### src/rtl/hazard_pkg.sv
// Shared types and widths for the pipeline hazard controller.
package hazard_pkg;
  typedef enum logic [1:0] {RUN = 2'd0, DWAIT = 2'd1, HALT = 2'd2} hstate_t;
  localparam int REG_W     = 5;
  localparam int DEF_CNT_W = 16;
endpackage

### src/rtl/hazard_unit_if.sv
// Control bundle between the pipeline datapath (master) and the hazard unit (slave).
interface hazard_unit_if import hazard_pkg::*; #(parameter int CNT_W = DEF_CNT_W);
  logic             ihit;
  logic             dhit;
  logic [REG_W-1:0] id_rs;
  logic [REG_W-1:0] id_rt;
  logic             ex_dren;
  logic [REG_W-1:0] ex_rd;
  logic             mem_dren;
  logic             mem_dwen;
  logic             branch_taken;
  logic             wb_halt;
  logic             pc_en;
  logic             ifid_en;
  logic             idex_en;
  logic             exmem_en;
  logic             memwb_en;
  logic             ifid_flush;
  logic             idex_flush;
  logic             halted;
  logic [CNT_W-1:0] stall_cycles;
  logic [CNT_W-1:0] flush_events;
  logic [CNT_W-1:0] lu_events;

  modport master (
    output ihit, dhit, id_rs, id_rt, ex_dren, ex_rd, mem_dren, mem_dwen,
           branch_taken, wb_halt,
    input  pc_en, ifid_en, idex_en, exmem_en, memwb_en, ifid_flush, idex_flush,
           halted, stall_cycles, flush_events, lu_events
  );

  modport slave (
    input  ihit, dhit, id_rs, id_rt, ex_dren, ex_rd, mem_dren, mem_dwen,
           branch_taken, wb_halt,
    output pc_en, ifid_en, idex_en, exmem_en, memwb_en, ifid_flush, idex_flush,
           halted, stall_cycles, flush_events, lu_events
  );
endinterface

### src/rtl/hazard_unit_sat_counter.sv
// Event counter that sticks at all-ones instead of wrapping.
module sat_counter #(
  parameter int W = 16
) (
  input  logic         CLK,
  input  logic         nRST,
  input  logic         inc,
  input  logic         en,
  output logic [W-1:0] count
);
  logic [W-1:0] r_count;

  always_ff @(posedge CLK or negedge nRST) begin
    if (!nRST) begin
      r_count <= '0;
    end else if (en && inc && !(&r_count)) begin
      r_count <= r_count + 1'b1;
    end
  end

  assign count = r_count;
endmodule

### src/rtl/hazard_unit.sv
// Pipeline hazard controller: stalls, bubbles and flushes for load-use, redirects,
// memory waits and halt; outputs are combinational from state and inputs.
module hazard_unit import hazard_pkg::*; #(
  parameter int CNT_W = DEF_CNT_W
) (
  input  logic          CLK,
  input  logic          nRST,
  hazard_unit_if.slave  bus
);
  hstate_t r_state;
  hstate_t w_next_state;
  logic    w_dwait;
  logic    w_lu;
  logic    w_pc_en, w_ifid_en, w_idex_en, w_exmem_en, w_memwb_en;
  logic    w_ifid_flush, w_idex_flush;
  logic    w_stall_inc, w_flush_inc, w_lu_inc;
  logic    w_cnt_en;

  assign w_dwait = (bus.mem_dren | bus.mem_dwen) & ~bus.dhit;
  assign w_lu    = bus.ex_dren & (bus.ex_rd != '0) &
                   ((bus.ex_rd == bus.id_rs) | (bus.ex_rd == bus.id_rt));

  always_ff @(posedge CLK or negedge nRST) begin
    if (!nRST) begin
      r_state <= RUN;
    end else begin
      r_state <= w_next_state;
    end
  end

  always_comb begin
    w_next_state = r_state;
    w_pc_en      = 1'b0;
    w_ifid_en    = 1'b0;
    w_idex_en    = 1'b0;
    w_exmem_en   = 1'b0;
    w_memwb_en   = 1'b0;
    w_ifid_flush = 1'b0;
    w_idex_flush = 1'b0;
    w_stall_inc  = 1'b0;
    w_flush_inc  = 1'b0;
    w_lu_inc     = 1'b0;
    case (r_state)
      RUN, DWAIT: begin
        if (bus.wb_halt) begin
          w_next_state = HALT;
        end else if (r_state == RUN && w_dwait) begin
          w_next_state = DWAIT;
        end else if (r_state == DWAIT && bus.dhit) begin
          w_next_state = RUN;
        end

        if (bus.wb_halt || w_dwait || (bus.branch_taken && !bus.ihit)) begin
          // full freeze: everything already defaulted to 0
        end else if (bus.branch_taken) begin
          {w_pc_en, w_ifid_en, w_idex_en, w_exmem_en, w_memwb_en} = '1;
          w_ifid_flush = 1'b1;
          w_idex_flush = 1'b1;
          w_flush_inc  = 1'b1;
        end else if (w_lu) begin
          {w_idex_en, w_exmem_en, w_memwb_en} = '1;
          w_idex_flush = 1'b1;
          w_lu_inc     = 1'b1;
        end else if (!bus.ihit) begin
          {w_ifid_en, w_idex_en, w_exmem_en, w_memwb_en} = '1;
          w_ifid_flush = 1'b1;
        end else begin
          {w_pc_en, w_ifid_en, w_idex_en, w_exmem_en, w_memwb_en} = '1;
        end
        w_stall_inc = ~w_pc_en;
      end
      default: begin
        w_next_state = HALT;
      end
    endcase
  end

  // Reset holds every latch closed regardless of the inputs.
  assign bus.pc_en      = w_pc_en      & nRST;
  assign bus.ifid_en    = w_ifid_en    & nRST;
  assign bus.idex_en    = w_idex_en    & nRST;
  assign bus.exmem_en   = w_exmem_en   & nRST;
  assign bus.memwb_en   = w_memwb_en   & nRST;
  assign bus.ifid_flush = w_ifid_flush & nRST;
  assign bus.idex_flush = w_idex_flush & nRST;
  assign bus.halted     = (r_state == HALT);

  assign w_cnt_en = (r_state != HALT);

  sat_counter #(.W(CNT_W)) u_stall_cnt (
    .CLK(CLK), .nRST(nRST), .inc(w_stall_inc), .en(w_cnt_en), .count(bus.stall_cycles)
  );
  sat_counter #(.W(CNT_W)) u_flush_cnt (
    .CLK(CLK), .nRST(nRST), .inc(w_flush_inc), .en(w_cnt_en), .count(bus.flush_events)
  );
  sat_counter #(.W(CNT_W)) u_lu_cnt (
    .CLK(CLK), .nRST(nRST), .inc(w_lu_inc), .en(w_cnt_en), .count(bus.lu_events)
  );
endmodule

### src/flat_wrapper.sv
// flat-port wrapper written by rule: the top's interface ports become plain ports
module hazard_unit_flat import hazard_pkg::*;
#(
  parameter int CNT_W = DEF_CNT_W
)
  (CLK, nRST, bus_ihit, bus_dhit, bus_id_rs, bus_id_rt, bus_ex_dren, bus_ex_rd, bus_mem_dren, bus_mem_dwen, bus_branch_taken, bus_wb_halt, bus_pc_en, bus_ifid_en, bus_idex_en, bus_exmem_en, bus_memwb_en, bus_ifid_flush, bus_idex_flush, bus_halted, bus_stall_cycles, bus_flush_events, bus_lu_events);
  hazard_unit_if #(.CNT_W(CNT_W)) bus_i ();
  input  logic CLK;
  input  logic nRST;
  input wire logic [$bits(bus_i.ihit)-1:0] bus_ihit;
  input wire logic [$bits(bus_i.dhit)-1:0] bus_dhit;
  input wire logic [$bits(bus_i.id_rs)-1:0] bus_id_rs;
  input wire logic [$bits(bus_i.id_rt)-1:0] bus_id_rt;
  input wire logic [$bits(bus_i.ex_dren)-1:0] bus_ex_dren;
  input wire logic [$bits(bus_i.ex_rd)-1:0] bus_ex_rd;
  input wire logic [$bits(bus_i.mem_dren)-1:0] bus_mem_dren;
  input wire logic [$bits(bus_i.mem_dwen)-1:0] bus_mem_dwen;
  input wire logic [$bits(bus_i.branch_taken)-1:0] bus_branch_taken;
  input wire logic [$bits(bus_i.wb_halt)-1:0] bus_wb_halt;
  output wire logic [$bits(bus_i.pc_en)-1:0] bus_pc_en;
  output wire logic [$bits(bus_i.ifid_en)-1:0] bus_ifid_en;
  output wire logic [$bits(bus_i.idex_en)-1:0] bus_idex_en;
  output wire logic [$bits(bus_i.exmem_en)-1:0] bus_exmem_en;
  output wire logic [$bits(bus_i.memwb_en)-1:0] bus_memwb_en;
  output wire logic [$bits(bus_i.ifid_flush)-1:0] bus_ifid_flush;
  output wire logic [$bits(bus_i.idex_flush)-1:0] bus_idex_flush;
  output wire logic [$bits(bus_i.halted)-1:0] bus_halted;
  output wire logic [$bits(bus_i.stall_cycles)-1:0] bus_stall_cycles;
  output wire logic [$bits(bus_i.flush_events)-1:0] bus_flush_events;
  output wire logic [$bits(bus_i.lu_events)-1:0] bus_lu_events;
  assign bus_i.ihit = bus_ihit;
  assign bus_i.dhit = bus_dhit;
  assign bus_i.id_rs = bus_id_rs;
  assign bus_i.id_rt = bus_id_rt;
  assign bus_i.ex_dren = bus_ex_dren;
  assign bus_i.ex_rd = bus_ex_rd;
  assign bus_i.mem_dren = bus_mem_dren;
  assign bus_i.mem_dwen = bus_mem_dwen;
  assign bus_i.branch_taken = bus_branch_taken;
  assign bus_i.wb_halt = bus_wb_halt;
  assign bus_pc_en = bus_i.pc_en;
  assign bus_ifid_en = bus_i.ifid_en;
  assign bus_idex_en = bus_i.idex_en;
  assign bus_exmem_en = bus_i.exmem_en;
  assign bus_memwb_en = bus_i.memwb_en;
  assign bus_ifid_flush = bus_i.ifid_flush;
  assign bus_idex_flush = bus_i.idex_flush;
  assign bus_halted = bus_i.halted;
  assign bus_stall_cycles = bus_i.stall_cycles;
  assign bus_flush_events = bus_i.flush_events;
  assign bus_lu_events = bus_i.lu_events;
  hazard_unit #(.CNT_W(CNT_W)) u_core (.CLK(CLK), .nRST(nRST), .bus(bus_i));
endmodule
### config.mk
export PLATFORM = asap7
export DESIGN_NAME = hazard_unit_flat
export DESIGN_NICKNAME = d
export VERILOG_FILES = /design/src/rtl/hazard_pkg.sv /design/src/rtl/hazard_unit_if.sv /design/src/rtl/hazard_unit_sat_counter.sv /design/src/rtl/hazard_unit.sv /design/src/flat_wrapper.sv
export SDC_FILE = /design/constraint.sdc
export NUM_CORES = 1
export LEC_CHECK = 0
export BUFFER_PORTS_ARGS = -buffer_cell BUFx4_ASAP7_75t_R
export CORE_MARGIN = 0.5
export CORE_UTILIZATION = 35
export CORNER = TC
export DETAILED_ROUTE_END_ITERATION = 10
export REMOVE_ABC_BUFFERS = 1
export SETUP_SLACK_MARGIN = 30.0
export SLEW_MARGIN = 20
export SYNTH_ARGS = -nofsm -noshare
export SYNTH_HDL_FRONTEND = slang
export SYNTH_SLANG_ARGS = --single-unit
### constraint.sdc
# times in ps, capacitances in fF
create_clock -name CLK -period 530 [get_ports CLK]
set_input_delay 53 -clock CLK [delete_from_list [all_inputs] [get_ports CLK]]
set_output_delay 53 -clock CLK [all_outputs]
set_load 2 [all_outputs]
Word-level counts from Yosys, hierarchy flattened. Index checks and enable logic that the tools add are counted.

Output and inout bits: 56. Register bits: 50. Logic and storage cells: 78. Input bits: 24.

Bitwise logic cells: 12. Reductions and logical operators: 21. Eq/ne operators: 6. Muxes and demuxes: 32. Add/subtract/negate cells: 3.

Operators with widths (number): $add A16 B1 Y16 const B (3); $reduce_and A16 Y1 (3); $mux W1 (28); $eq A5 B5 Y1 (2); $logic_and A1 B1 Y1 (9); $and A1 B1 Y1 (8); $mux W2 (4); $reduce_bool A5 Y1 (1); $logic_not A1 Y1 (4); $ne A4 B2 Y1 const B (1); $eq A2 B1 Y1 const B (1); $eq A2 B2 Y1 const B (1); $logic_not A2 Y1 (1); $logic_or A1 B1 Y1 (2); $ne A2 B2 Y1 const B (1); $not A1 Y1 (2); $or A1 B1 Y1 (2); $reduce_or A2 Y1 (1).

Longest topological paths before layout.
Depth after elaboration: 11. Gate-level depth with buffers: 8. Depth with buffers taken out: 6.

Hierarchy. Synthesis repeated with hierarchy kept, for this count alone.

Cells, all modules: 287. Area total of the unflattened synthesis: 43.142 um^2.

Modules (own cells, without submodules): sat_counter (u_core.u_flush_cnt ...) (cells an instance 81, times used 2, sequential area each 6.065 um^2, area an instance 12.539 um^2); sat_counter (u_core.u_stall_cnt) (cells an instance 82, times used 1, sequential area each 6.065 um^2, area an instance 12.437 um^2); hazard_unit (cells an instance 43, times used 1, sequential area each 0.758 um^2, area an instance 5.628 um^2).

Worst setup path after synthesis. OpenSTA, ideal clock, no wires.

Kind: register to register. From: reg u_core.u_flush_cnt.r_count[1], in the netlist u_core.u_flush_cnt.count[1]. To: reg u_core.u_flush_cnt.r_count[12], in the netlist u_core.u_flush_cnt.count[12]. Setup time: 26.8 ps. Slack: 160.6 ps. Data required time: 503.2 ps. Buffers on the path: 2. Period minus slack after synthesis: 369.4 ps. Data arrival time: 342.6 ps. Cell stages (with the launch flop): 9. Path through: DFFASRHQNx1 OR4x1 OR5x1 BUFx3 OR4x1 OAI21x1 BUFx6f OR3x1 XNOR2x1.

Longest elaborated chain between the ends: 3. Elaborated cells on any way between the ends: 4. Those cells by class: add/sub (1); reduce/logical (3).

Ends and longest elaborated chain: start, declared (line hazard_unit_sat_counter.sv:11) `logic [W-1:0] r_count;`; start signal, assigned (line hazard_unit_sat_counter.sv:17) `r_count <= r_count + 1'b1;`; parallel branches: the longest is 3 deep, another holds $add A16 B1 Y16.

Several ways; the timed one is not identified. A chain may end at the register's enable or synchronous reset.

Worst setup path in the final report.
From: reg u_core.u_flush_cnt.r_count[1], in the netlist u_core.u_flush_cnt.count[1]. To: reg u_core.u_flush_cnt.r_count[7], in the netlist u_core.u_flush_cnt.count[7].

Same word-level chain as after synthesis.

==> summary.txt <==
Run status
  – Outcome: completed

Synth
  – Fraction of registers with async set/reset: 1.00
  – Synth warn: 1
  – Post-synthesis xor/xnor area fraction: 0.166
  – Top_reg_cell synth: DFFASRHQNx1
  – Simple-gate share of the synthesized area: 0.206
  – Avg Inst Size Synth: 0.152 um2
  – Main area contributors after synthesis: DFFASRHQNx1, XNOR2x2, INVx1, OR3x1, XOR2x2
  – Post-synth top area share: 0.474
  – Commonest cells in the netlist: INVx1, DFFASRHQNx1, XNOR2x2
  – Largest family of logic cells by synthesized area: simple AND/OR/NAND/NOR gates
  – Post-synthesis adder-cell area fraction: 0
  – Unique masters post-synth: 27
  – Leading area contributor after synthesis: DFFASRHQNx1
  – Synthesized flop and latch total: 50
  – Mapped cell area: 40.0 um2
  – Register area share after synthesis: 0.474
  – Cell with the most instances after synthesis: INVx1
  – Complex-gate fraction of the synthesized area: 0.0794
  – Cell count after synthesis: 264

Route
  – Routed length on M4: 52 um
  – Routed WL: 688 um
  – M2 WL: 261 um
  – # DRC: 0
  – M3 wire length: 343 um
  – Vias: 2698
  – Iteration-0 DRC Markers: 57
  – Vias per cell: 5.73
  – Post-DR wirelength/cell: 1.46 um
  – DRT antenna net count: 0
  – TritonRoute pass-1 iters: 3

Timing
  – Max Freq: 2470 MHz
  – Final min period: 406 ps
  – Final Cycle Share: 0.765
  – Clock skew: 4.37 ps
  – Pins over their slew limit: 0
  – Final setup fails: 0
  – Slew @ Worst Pin: 144 ps
  – RSZ-0062 raised after global routing: false
  – Rel. slew slack: 0.551
  – Hold Fails Final Rpt: 0
  – Setup TNS: 0 ps

Worst setup path
  – Worst reg2reg setup slack: 124 ps
  – Worst path cell trace: OR4x1 -> OR5x1 -> OR4x1 -> OAI21x1 -> OR5x1 -> XNOR2x2
  – Path depth of the worst reg2reg path: 6
  – Crit path capture: u_core.u_flush_cnt.count[7]$_DFFE_PN0P_
  – CP max-delay cell: DFFASRHQNx1
  – CP required: 577 ps
  – Worst r2r dst: u_core.u_flush_cnt.count[7]$_DFFE_PN0P_
  – Startpoint Class: flip-flop
  – CP Data Arrival Time: 452 ps
  – Worst setup EP type: flip-flop
  – Crit path launch: u_core.u_flush_cnt.count[1]$_DFFE_PN0P_
  – WS Path Type: flip-flop to flip-flop
  – Worst r2r src: u_core.u_flush_cnt.count[1]$_DFFE_PN0P_
  – Critical Path Fanout Max: 14
  – CP peak stage delay: 80 ps

Final layout
  – Share of layout cells above drive strength 1: 0.394
  – Antenna cells: 0
  – Fin cells: 471
  – Final Cell Area: 52.6 um2
  – Fin util: 0.470
  – NumNets Final: 416
  – Area Overhead vs Synth: 31.5%

Clock tree
  – H-tree Lvls: 2
  – Num CTS Buffers: 5
  – Hold_buf cts: 0
  – Cts repair resizes: 0
  – Root Driver: BUFx4
  – Reg clk slew, reported paths: 30 ps
  – Worst skew pair latency: 60 ps
  – Max clock buf depth: 2
  – Postcts setup bufs: 0
  – Clk sinks: 50
  – TritonCTS clock tree: built

Floorplan
  – Row cnt: 39
  – Chip width: 11.7 um
  – Ports: 80
  – Core area: 112 um2
  – Die area: 137 um2
  – Initial Utilization: 0.357
  – Die Ht: 11.7 um

Global route
  – Total track usage: 0.0652
  – Vias in the first global route: 2736
  – Pin count of the biggest net entering global routing: 53
  – Grt ovf: 0
  – First-pass GRT wire length: 1160 um

Power and ir drop
  – Internal Power: 0.111 mW
  – PwrDens: 3080 mW/mm2
  – Flop pwr share: 0.500
  – Gate power share: 0.141
  – Clk pwr share: 0.359
  – Max IR drop VDD: 1.59 mV
  – P_leak: 46.0 nW
  – Sw frac: 0.316
  – Net switching power: 0.0512 mW
  – Total power: 0.162 mW

Place
  – Placed cell count: 463
  – HPWL Detailed: 539 um
  – Final Wtd Congestion: 0.523
  – Port buffer count: 79
  – Placed cell area: 51.9 um2

Flow run
  – Maximum capacitance violations: 0

Hold path
  – Min-Delay Path Class: primary input to flip-flop
==> routing by layer <==
metal  GRT usage  vias to the layer above  share of wire
M5        0.0258                        0          0.044
M1             -                     1055              -
M2         0.135                     1473           0.38
M6             0                        0              0
M4        0.0271                       46          0.076
M7             0                        -              0
M3         0.132                      124           0.50
==> power by group through the flow <==
stage / combinational [mW] / sequential, mW / clock [mW]
2_1_floorplan: 0.0117 / 0.0834 / 0
5_1_grt: 0.0243 / 0.0812 / 0.0633
3_3_place_gp: 0.0229 / 0.0837 / 0
6_report: 0.0228 / 0.0810 / 0.0582
3_5_place_dp: 0.0230 / 0.0838 / 0
4_1_cts: 0.0230 / 0.0810 / 0.0601
==> how the worst min path moves through the flow <==
| stage | slack (ps) | start | cells after the start | end |
|---|---|---|---|---|
| detailed placement | 59 | u_core.u_lu_cnt.count[15]$_DFFE_PN0P_ | 1 | u_core.u_lu_cnt.count[15]$_DFFE_PN0P_ |
| CTS | 4 | bus_dhit | 2 | u_core.r_state[0]$_DFFE_PN0P_ |
| finish | 6 | bus_dhit | 2 | u_core.r_state[0]$_DFFE_PN0P_ |
| global placement | 58 | u_core.u_lu_cnt.count[15]$_DFFE_PN0P_ | 1 | u_core.u_lu_cnt.count[15]$_DFFE_PN0P_ |
| global route | 2 | bus_dhit | 2 | u_core.r_state[0]$_DFFE_PN0P_ |
| floorplan | 32 | nRST | 0 | u_core.r_state[0]$_DFFE_PN0P_ |
==> layout by cell type, fill, tap and decap left out, drive strengths merged <==
master,instances
TIEHI,50
DFFASRHQN,50
OAI21,12
OR3,23
XNOR2,31
NAND2,5
OA21,8
AOI21,1
OR4,15
INV,56
NOR3,2
AO211,1
NOR2,9
OA211,3
OR5,13
BUF,84
AND2,11
AOI211,1
OR2,5
XOR2,10
AND3,2
AO21,1
==> area by class of cell <==
| type | count | area [um2] |
|---|---|---|
| fill | 610 | 59.4 |
| sequential | 50 | 19.0 |
| multi-input combinational | 153 | 18.1 |
| timing repair buffer | 79 | 8.06 |
| inverter | 53 | 2.32 |
| tap | 78 | 2.27 |
| tie | 50 | 2.19 |
| clock buffer | 5 | 0.510 |
| clock inverter | 3 | 0.248 |
==> critical path: cells and delay by family (launching register included) <==
| kind | cells | cell delay, ps |
|---|---|---|
| xor gates and xnor gates | 1 | 24 |
| AOI/OAI and AO/OA | 1 | 57 |
| DFF | 1 | 80 |
| and+or+nand+nor | 4 | 228 |
==> cells by family (layout without fill, tap and decap cells) <==
| family | count (synthesis) | count (layout) |
|---|---|---|
| XOR/XNOR | 41 | 41 |
| flip-flops | 50 | 50 |
| AND/OR/NAND/NOR | 85 | 85 |
| other | 1 | 50 |
| buffers and inverters | 60 | 140 |
| AO/OA/AOI/OAI | 27 | 27 |
==> stage by stage <==
step | hold slack, ps | setup WS (ps)
floorplan | 31.8 | 151
global placement | 58.4 | 130
global route | 2.34 | 110
detailed placement | 58.5 | 129
CTS | 4.11 | 127
finish | 5.91 | 124
==> flip-flops by register name (all words and copies together) (netlist names) <==
register	count
u_core.r_state	2
u_core.u_stall_cnt.count	16
u_core.u_flush_cnt.count	16
u_core.u_lu_cnt.count	16
Note: power is estimated with default switching activity, not from simulation.
